--- config.mk ---
export PLATFORM = ihp-sg13g2
export DESIGN_NAME = log2_early_div8
export DESIGN_NICKNAME = d
export VERILOG_FILES = /design/src/rtl/log2_early_div8.sv
export SDC_FILE = /design/constraint.sdc
export NUM_CORES = 1
export LEC_CHECK = 0
export BUFFER_PORTS_ARGS = -buffer_cell sg13g2_buf_2
export CAP_MARGIN = 20
export CELL_PAD_IN_SITES_DETAIL_PLACEMENT = 1
export CELL_PAD_IN_SITES_GLOBAL_PLACEMENT = 2
export CORE_MARGIN = 24
export CORE_UTILIZATION = 34
export DETAILED_ROUTE_END_ITERATION = 6
export PLACE_DENSITY = 0.83
export SLEW_MARGIN = 5
export SYNTH_ARGS = -nofsm -noshare
export SYNTH_HDL_FRONTEND = slang
export SYNTH_SLANG_ARGS = --single-unit
--- constraint.sdc ---
create_clock -name clk_i -period 1.5 [get_ports clk_i]
set_clock_uncertainty 0.05 [all_clocks]
set_input_delay 0.15 -clock clk_i [delete_from_list [all_inputs] [get_ports clk_i]]
set_output_delay 0.15 -clock clk_i [all_outputs]
set_load 0.01 [all_outputs]
--- src/rtl/log2_early_div8.sv ---
// Iterative unsigned 8-bit restoring divider that starts at the dividend's
// floor-log2 bit position, so it skips the leading-zero iterations.
// Ports:
//   clk_i, rst_i (async, active high)
//   valid_i/ready_o                      operand handshake
//   dividend_i, divisor_i, msb_i         operands; msb_i[2:0] is the start bit
//   valid_o/ready_i                      result handshake
//   quotient_o, remainder_o, div_by_zero_o  result, held until the next load
module log2_early_div8 #(
   parameter int WIDTH = 8
) (
   input  logic             clk_i,
   input  logic             rst_i,
   input  logic             valid_i,
   output logic             ready_o,
   input  logic [WIDTH-1:0] dividend_i,
   input  logic [WIDTH-1:0] divisor_i,
   input  logic [7:0]       msb_i,
   output logic             valid_o,
   input  logic             ready_i,
   output logic [WIDTH-1:0] quotient_o,
   output logic [WIDTH-1:0] remainder_o,
   output logic             div_by_zero_o
);

   typedef enum logic [1:0] {
      IDLE = 2'd0,
      RUN  = 2'd1,
      DONE = 2'd2
   } state_t;

   state_t           state;
   logic [WIDTH-1:0] d;
   logic [WIDTH-1:0] dv;
   logic [2:0]       k;
   logic [WIDTH:0]   r;
   logic [WIDTH-1:0] q;

   logic [WIDTH:0]   p;
   logic             ge;
   logic [WIDTH:0]   r_nx;
   logic [WIDTH-1:0] q_nx;
   logic [WIDTH-1:0] mask;

   // r[8] is never read back: the remainder is always below the divisor,
   // so only the shifted-out position of P needs the ninth bit.
   logic unused;
   assign unused = ^{msb_i[7:3], r[WIDTH]};

   assign ready_o = (state == IDLE);

   always_comb begin
      p    = {r[WIDTH-1:0], d[k]};
      ge   = (p >= {1'b0, dv});
      r_nx = ge ? (p - {1'b0, dv}) : p;
      q_nx = q;
      q_nx[k] = ge;
      // Keep only dividend bits [msb:0] for the divide-by-zero remainder.
      mask = 8'hFF >> (3'd7 - msb_i[2:0]);
   end

   always_ff @(posedge clk_i or posedge rst_i) begin
      if (rst_i) begin
         state         <= IDLE;
         d             <= '0;
         dv            <= '0;
         k             <= '0;
         r             <= '0;
         q             <= '0;
         valid_o       <= 1'b0;
         quotient_o    <= '0;
         remainder_o   <= '0;
         div_by_zero_o <= 1'b0;
      end else begin
         unique case (state)
            IDLE: begin
               if (valid_i) begin
                  if (divisor_i == '0) begin
                     state         <= DONE;
                     quotient_o    <= 8'hFF;
                     remainder_o   <= dividend_i & mask;
                     div_by_zero_o <= 1'b1;
                     valid_o       <= 1'b1;
                  end else begin
                     state <= RUN;
                     d     <= dividend_i;
                     dv    <= divisor_i;
                     k     <= msb_i[2:0];
                     r     <= '0;
                     q     <= '0;
                  end
               end
            end
            RUN: begin
               r <= r_nx;
               q <= q_nx;
               if (k == 3'd0) begin
                  state         <= DONE;
                  quotient_o    <= q_nx;
                  remainder_o   <= r_nx[WIDTH-1:0];
                  div_by_zero_o <= 1'b0;
                  valid_o       <= 1'b1;
               end else begin
                  k <= k - 3'd1;
               end
            end
            DONE: begin
               if (ready_i) begin
                  state   <= IDLE;
                  valid_o <= 1'b0;
               end
            end
            default: state <= IDLE;
         endcase
      end
   end

endmodule
### Yosys cells after proc, flatten, opt, wreduce, memory -nomap -nowiden

Index checks and enable logic that the tools add are counted.

* $add $sub $neg: 3
* order comparisons: 3
* eq/ne operators: 8
* shifts and indexed selects: 1
* mux-type cells: 36
* bitwise logic cells: 2
* reduce and logical (&&, ||, !) cells: 12

Operators by type and width (number)
* $mux W8: 11
* $pmux W8 S2: 4
* $ne A2 B2 Y1 const B: 5
* $ge A9 B8 Y1: 1
* $mux W3: 3
* $reduce_and A3 Y1: 3
* $and A8 B8 Y8: 1
* $bwmux W8: 1
* $logic_not A8 Y1: 1
* $mux W2: 4
* $reduce_and A4 Y1: 2
* $shr A8 B3 Y8 const A: 1
* $sub A8 B8 Y8: 1
* $mux W1: 7
* $pmux W2 S3: 1
* $pmux W3 S2: 1
* $reduce_and A5 Y1: 1
* $lt A3 B4 Y1 const B: 1
* $bmux W1 S3: 1
* $demux W1 S3: 1
* $ge A3 B1 Y1 const B: 1
* $logic_not A3 Y1: 1
* $pmux W1 S3: 1
* $reduce_bool A3 Y1: 1
* other kinds (10): 10

* flip-flop bits (word level): 55
* input bits: 28
* output and inout port bits: 19
* logic and storage cells: 75

### Longest topological paths before layout

Gate-level depths: netlist of the first run.

* depth after elaboration: 7
* mapped depth: 10
* mapped depth without buffers: 8

### Least setup slack after synthesis of the first run

OpenSTA, ideal clock, no wires.

* kind: register to register
* from: register k[0]
* to: register remainder_o[5]
* library setup time: 127 ps
* arrival: 1397 ps
* required time: 1323 ps
* slack: -75 ps
* stages on the path, launching flop included: 9
* period minus slack after synthesis: 1575 ps
* cells stage by stage: dfrbpq_1 > mux2_1 > mux4_1 > nand3b_1 > a21o_2 > and3_1 > nor4_2 > mux2_1 > a22oi_1

* word-level cells in the longest chain between the ends: 6
* elaborated cells between the ends (all ways): 10
* classes of those cells: add/sub: 1; order compare: 1; eq/ne: 1; mux: 5; reduce/logical: 2

RTL lines
* from (decl): RTL line 35 `logic [2:0] k;`
* from (signal assigned): RTL line 88 `k <= msb_i[2:0];`
* from (signal assigned): RTL line 104 `k <= k - 3'd1;`
* $bmux W1 S3: RTL line 53 `p = {r[WIDTH-1:0], d[k]};`
* $mux W1 (implied by the code): RTL line 53
* $sub A8 B8 Y8 or $ge A9 B8 Y1 (tied branches): RTL line 55, 54
* $mux W8: RTL line 55 `r_nx = ge ? (p - {1'b0, dv}) : p;`
* $mux W8: RTL line 97 `if (k == 3'd0) begin`
* $pmux W8 S2: RTL line 75 `unique case (state)`
* to (signal assigned): RTL line 81 `remainder_o <= dividend_i & mask;`
* to (signal assigned): RTL line 100 `remainder_o <= r_nx[WIDTH-1:0];`
* to (decl): RTL line 22 `output logic [WIDTH-1:0] remainder_o,`

Parallel ways exist; a longest one is shown, timed or not. The select of a mux whose other input is x is not followed.
A chain may end at the register's enable or synchronous reset.

### Worst setup path in the final report of the first run

* from: register k[0]
* to: register remainder_o[1]

Same word-level chain as after synthesis.

==> results of run 1 <==
## routing by layer
| metal | vias to the layer above | part of all wire [%] |
|---|---|---|
| Metal1 | 1562 | - |
| Metal2 | 1450 | 53 |
| Metal3 | 53 | 45 |
| Metal4 | 0 | 2.4 |
| Metal5 | - | 0 |
## cell usage after synthesis (6+ instances only)
| cell | number | share of area, % |
|---|---|---|
| nand4_1 | 8 | 1.5 |
| a221oi_1 | 6 | 1.5 |
| nand2_1 | 36 | 4.6 |
| nand3b_1 | 6 | 1.3 |
| a22oi_1 | 16 | 3.0 |
| dfrbpq_1 | 54 | 46 |
| nand2b_1 | 14 | 2.2 |
| nor4_1 | 11 | 2.1 |
| mux2_1 | 21 | 6.7 |
| buf_1 | 14 | 1.8 |
| a21oi_1 | 21 | 3.3 |
| and2_1 | 13 | 2.1 |
| inv_1 | 25 | 2.4 |
| o21ai_1 | 34 | 5.4 |
| nor2b_1 | 11 | 1.7 |
| nor2_1 | 14 | 1.8 |
| nand3_1 | 13 | 2.1 |
## through the flow
step	cells	utilization, %
3_5_place_dp	459	40.5
6_report	489	43.0
2_1_floorplan	361	-
3_3_place_gp	458	40.5
5_1_grt	489	43.0
4_1_cts	487	42.8
## power breakdown
part	internal, W	switching, W
combinational	0.00171	0.00195
clock	0.000263	0.000337
sequential	0.00282	0.000292
total	0.00479	0.00258
## worst max-delay path: cells and delay by family (launching register included)
kind	cells	cell delay, ns
DFF	1	0.23
AOI/OAI and AO/OA	3	0.56
and+or+nand+nor	2	0.21
xor gates and xnor gates	1	0.09
muxes	2	0.42
## cell usage in the layout (no fill, tap or decap), types with 14 or more instances in the layout
| cell | Yosys | routed |
|---|---|---|
| a22oi_1 | 16 | 16 |
| inv_1 | 25 | 27 |
| o21ai_1 | 34 | 34 |
| buf_2 | 3 | 53 |
| mux2_1 | 21 | 21 |
| a21oi_1 | 21 | 19 |
| nand2b_1 | 14 | 14 |
| dfrbpq_1 | 54 | 53 |
| buf_1 | 14 | 76 |
| nor2_1 | 14 | 14 |
| nand2_1 | 36 | 34 |
## what timing repair did
action,CTS,global route
cloned,0,0
setup buffers,14,3
pin swaps,21,7
endpoints found under the setup margin,24,31
gates resized for setup,10,4
hold endpoints to repair,1,0
hold buffers,1,0
## final timing paths
check,end,startpoint
setup reg to reg,remainder_o[1]$_DFFE_PP0P_,k[0]$_DFFE_PP0P_
max in group asynchronous,dv[5]$_DFFE_PP0P_,rst_i
setup / recovery,remainder_o[1]$_DFFE_PP0P_,k[0]$_DFFE_PP0P_
hold / removal,dv[4]$_DFFE_PP0P_,divisor_i[4]
hold reg to reg,quotient_o[3]$_DFFE_PP0P_,q[3]$_DFFE_PP0P_
min in group asynchronous,div_by_zero_o$_DFFE_PP0P_,rst_i
## state kept, by name, indices dropped and copies added, names as in the netlist
name,flops
quotient_o,8
div_by_zero_o,1
r,8
k,3
d,8
valid_o,1
remainder_o,8
dv,8
state,2
q,7
## cell families after synthesis
group / count (synthesis)
XOR/XNOR: 8
flip-flops: 54
buffers and inverters: 47
AND/OR/NAND/NOR: 146
AO/OA/AOI/OAI: 84
multiplexers: 22
## area by class of cell
cell class	count	area, um^2
inverters	26	143
flip-flops and latches	54	2650
repair buffers	133	1170
multi-input cells	260	2800
clock inverters	2	10.9
clock buffers	14	167
fillers	1163	9220
==> flow_metrics.env, run 1 <==
export IMPL_gp_congestion=0.519
export IMPL_cp_slowest_cell="mux4_1"
export IMPL_violations="negative setup slack"
export IMPL_fin_nets=512
export IMPL_grt_pass1_vias=3327
export IMPL_port_buffers=41
export IMPL_yosysSeqAreaShare_pct=46.2
export IMPL_slew_violations=0
export IMPL_nWellTaps=0
export IMPL_cts_tree="built"
export IMPL_cts_root_buf="buf_4"
export IMPL_cts_sinks=54
export IMPL_dr_wl_metal3_um=6390
export IMPL_htreeDepth=3
export IMPL_holdCritPathClass="input port to flop"
export IMPL_drt_first_pass_iters=4
export IMPL_synth_comb_area_leader="simple AND/OR/NAND/NOR gates"
export IMPL_wl_metal2_um=7510
export IMPL_setup_ws_ns=-0.202
export IMPL_critPathKind="flop to flop"
export IMPL_slew_limit_headroom_pct=87.7
export IMPL_die_height_um=178
export IMPL_drc_errors=0
export IMPL_diodes=0
export IMPL_grt_start_max_net_pins=9
export IMPL_maxCapViolations=0
export IMPL_area_delta_synth_final_pct=21.4
export IMPL_via_per_inst=6.27
export IMPL_dpl_cell_area_mm2=0.00655
export IMPL_insertion_delay_ns=0.25
export IMPL_period_minus_slack_ns=1.70
export IMPL_vias=3065
export IMPL_dieArea_mm2=0.0316
export IMPL_drv_fanout=0
export IMPL_detail_route_iter0_violations=169
export IMPL_ys_seq_elements=54
export IMPL_metal4WireLength_um=335
export IMPL_cts_path_max_buffers=2
export IMPL_drive_gt1_share_pct=18.6
export IMPL_clkTransAtPathRegs_ns=0.05
export IMPL_pre_cts_slack_ns=-0.216
export IMPL_grt_util_metal4_pct=0
export IMPL_fin_crit_sh_pct=113
export IMPL_antenna_found_initial=0
export IMPL_dp_hpwl_um=11100
export IMPL_drt_wl_total_um=14200
export IMPL_powerDensity_mw_per_mm2=1060
export IMPL_synth_area_mm2=0.00572
export IMPL_max_stage_delay_ns=0.24
export IMPL_cp_start_kind="flop"
export IMPL_cp_arrival_ns=1.74
export IMPL_path_cells="mux2_1, mux4_1, nand3b_1, a21o_2, a21o_2, nand3_1, xor2_1, a221oi_1"
export IMPL_grt_busiest_layer="Metal2"
export IMPL_tightest_slew_ns=0.308
export IMPL_synth_mux_area_fraction_pct=7.33
export IMPL_leakagePower_nw=563
export IMPL_setup_tns_ns=-3.63
export IMPL_total_power_w=0.00737
export IMPL_synth_nets=389
export IMPL_fmax_mhz=588
export IMPL_synth_avg_cell_area_um2=15.8
export IMPL_r2r_slack_ns=-0.20
export IMPL_grtUsagemetal2_pct=15.6
export IMPL_metal3_usage_pct=9.98
export IMPL_run_status="complete, but fails checks"
export IMPL_globalRouteTotalUtil_pct=6.25
export IMPL_ios=47
export IMPL_synthCells=361
export IMPL_cp_required_ns=1.54
export IMPL_ir_drop_v=0.00985
export IMPL_rsz0062_at_grt="true"
export IMPL_grt_ovfl_total=0
export IMPL_die_x_um=178
export IMPL_final_area_mm2=0.00694
export IMPL_path_max_fanout=7
export IMPL_postRouteAntennaNets=0
export IMPL_fp_row_count=33
export IMPL_crit_path_frequent_cell="a21o_2"
export IMPL_yosys_warnings=1
export IMPL_setup_viol=24
export IMPL_synthFlopType="dfrbpq_1"
export IMPL_reg2regPathDepth=8
export IMPL_coreArea_mm2=0.0162
export IMPL_synth_xor_area_share_pct=2.03
export IMPL_grt_first_pass_wirelength_um=22300
export IMPL_wire_per_inst_um=29.1
export IMPL_start_util_pct=35.4
export IMPL_holdWs_ns=0.0484
export IMPL_holdPathStages=2
export IMPL_end_kind="flop"
export IMPL_ys_types=38
export IMPL_numCtsBuffers=9
export IMPL_synth_compound_area_share_pct=14.9
export IMPL_yosys_area_share_simple_pct=23.4
export IMPL_hold_viol=0
Note: power is estimated with default switching activity, not from simulation.
==> inputs of run 2 (changes only) <==
--- a/config.mk
+++ b/config.mk
@@ -11,8 +11,10 @@
 export CELL_PAD_IN_SITES_GLOBAL_PLACEMENT = 2
 export CORE_MARGIN = 24
 export CORE_UTILIZATION = 34
+export CTS_CLUSTER_DIAMETER = 60
 export DETAILED_ROUTE_END_ITERATION = 6
-export PLACE_DENSITY = 0.83
+export PLACE_DENSITY_LB_ADDON = 0.3
+export SKIP_CTS_REPAIR_TIMING = 1
 export SLEW_MARGIN = 5
 export SYNTH_ARGS = -nofsm -noshare
 export SYNTH_HDL_FRONTEND = slang
==> flow_metrics.env, run 2 (same netlist as run 1, synthesis figures left out) <==
export IMPL_mostFrequentLayoutCell="buf_1"
export IMPL_path_max_fanout=7
export IMPL_critPathKind="flop to flop"
export IMPL_fill_cells=1152
export IMPL_cts_sinks=54
export IMPL_cp_arrival_ns=1.78
export IMPL_critPathLaunch="k[0]$_DFFE_PP0P_"
export IMPL_mostFrequentLayoutCells="65 x buf_1, 53 x dfrbpq_1, 52 x buf_2"
export IMPL_cp_num_buf_inv=1
export IMPL_end_kind="flop"
export IMPL_cp_start_kind="flop"
export IMPL_diodes=0
export IMPL_fmax_mhz=586
export IMPL_grt_first_pass_wirelength_um=21300
export IMPL_holdPathStages=2
export IMPL_fin_nets=500
export IMPL_detail_route_iter0_violations=124
export IMPL_leakagePower_nw=572
export IMPL_dp_hpwl_um=10800
export IMPL_r2r_start="k[0]$_DFFE_PP0P_"
export IMPL_die_height_um=178
export IMPL_slew_limit_headroom_pct=90.9
export IMPL_setup_viol=24
export IMPL_cp_slowest_cell="mux4_1"
export IMPL_die_x_um=178
export IMPL_reg2regPathDepth=9
export IMPL_slew_violations=0
export IMPL_numCtsBuffers=9
export IMPL_wl_metal2_um=6920
export IMPL_ios=47
export IMPL_grt_pass1_vias=3253
export IMPL_dr_wl_metal3_um=6720
export IMPL_globalRouteTotalUtil_pct=6.01
export IMPL_drive_gt1_share_pct=18.0
export IMPL_crit_family="multiplexers"
export IMPL_cts_tree="built"
export IMPL_holdCritPathClass="input port to flop"
export IMPL_powerDensity_mw_per_mm2=1050
export IMPL_htreeDepth=3
export IMPL_via_per_inst=6.21
export IMPL_dpl_cell_area_mm2=0.00654
export IMPL_period_minus_slack_ns=1.71
export IMPL_maxCapViolations=0
export IMPL_fin_crit_sh_pct=114
export IMPL_ir_drop_v=0.00943
export IMPL_postRouteAntennaNets=0
export IMPL_cp_required_ns=1.58
export IMPL_coreArea_mm2=0.0162
export IMPL_start_util_pct=35.4
export IMPL_regArea_mm2=0.00265
export IMPL_hold_viol=0
export IMPL_area_delta_synth_final_pct=19.3
export IMPL_cp_depth=9
export IMPL_multi_input_area_mm2=0.00278
export IMPL_drc_errors=0
export IMPL_path_cells="mux2_1, mux4_1, nand3b_1, a21o_2, a21o_2, nand3_1, xor2_1, buf_1, o21ai_1"
export IMPL_drt_first_pass_iters=4
export IMPL_clkTransAtPathRegs_ns=0.06
export IMPL_insertion_delay_ns=0.25
export IMPL_setup_ws_ns=-0.206
export IMPL_rsz0062_at_grt="true"
export IMPL_crit_path_frequent_cell="a21o_2"
export IMPL_port_buffers=41
export IMPL_drv_fanout=0
export IMPL_dieArea_mm2=0.0316
export IMPL_antenna_found_initial=0
export IMPL_vias=2961
export IMPL_cts_root_buf="buf_4"
export IMPL_max_stage_delay_ns=0.27
export IMPL_wire_per_inst_um=28.9
export IMPL_worst_hold_startpoint="dividend_i[0]"
export IMPL_fp_row_count=33
export IMPL_run_status="complete, but fails checks"
export IMPL_metal4WireLength_um=162
export IMPL_gp_congestion=0.525
export IMPL_final_area_mm2=0.00683
export IMPL_drt_wl_total_um=13800
export IMPL_grt_ovfl_total=0
export IMPL_grt_start_max_net_pins=9
export IMPL_nWellTaps=0
export IMPL_r2r_slack_ns=-0.21
export IMPL_cts_path_max_buffers=2
export IMPL_tightest_slew_ns=0.228
export IMPL_pre_cts_slack_ns=-0.191
export IMPL_violations="negative setup slack"
[run 2: worst paths after layout]
kind                                               to
max                                  r[4]$_DFFE_PP0P_
max reg2reg                          r[4]$_DFFE_PP0P_
min in group asynchronous   div_by_zero_o$_DFFE_PP0P_
max in group asynchronous  remainder_o[7]$_DFFE_PP0P_
min reg2reg                 quotient_o[3]$_DFFE_PP0P_
min                                  d[0]$_DFFE_PP0P_
[run 2: where the power goes]
group,switching [W],internal [W],total [W]
clock,0.000358,0.000264,0.000622
combinational,0.00185,0.00158,0.00343
sequential,0.000274,0.00281,0.00309
total,0.00248,0.00466,0.00714
[run 2: per-stage QoR]
stage	total power, W	hold slack (ns)	TNS [ns]	util, %	instances
2_1_floorplan	0.00521	0.169	-0.0476	-	361
3_3_place_gp	0.00636	0.229	-1.85	40.4	457
3_5_place_dp	0.00644	0.236	-3.04	40.4	457
4_1_cts	0.00708	-0.0256	-4.00	41.5	473
5_1_grt	0.00763	0.0247	-5.35	42.2	477
6_report	0.00714	0.0512	-3.38	42.2	477
[run 2: area by class of cell]
| type | count | area share (%) |
|---|---|---|
| Clock inverter | 2 | 0.159 |
| Clock buffer | 14 | 2.44 |
| Timing Repair Buffer | 121 | 15.8 |
| Inverter | 26 | 2.10 |
| Multi-Input combinational cell | 260 | 40.8 |
| Sequential cell | 54 | 38.8 |
[run 2: layer usage]
layer   vias up  global-route usage [%]  part of all wire (%)
Metal5        -                       0                     0
Metal3       22                    10.3                    49
Metal4        0                       0                   1.2
Metal1     1532                       -                     -
Metal2     1407                    14.0                    50
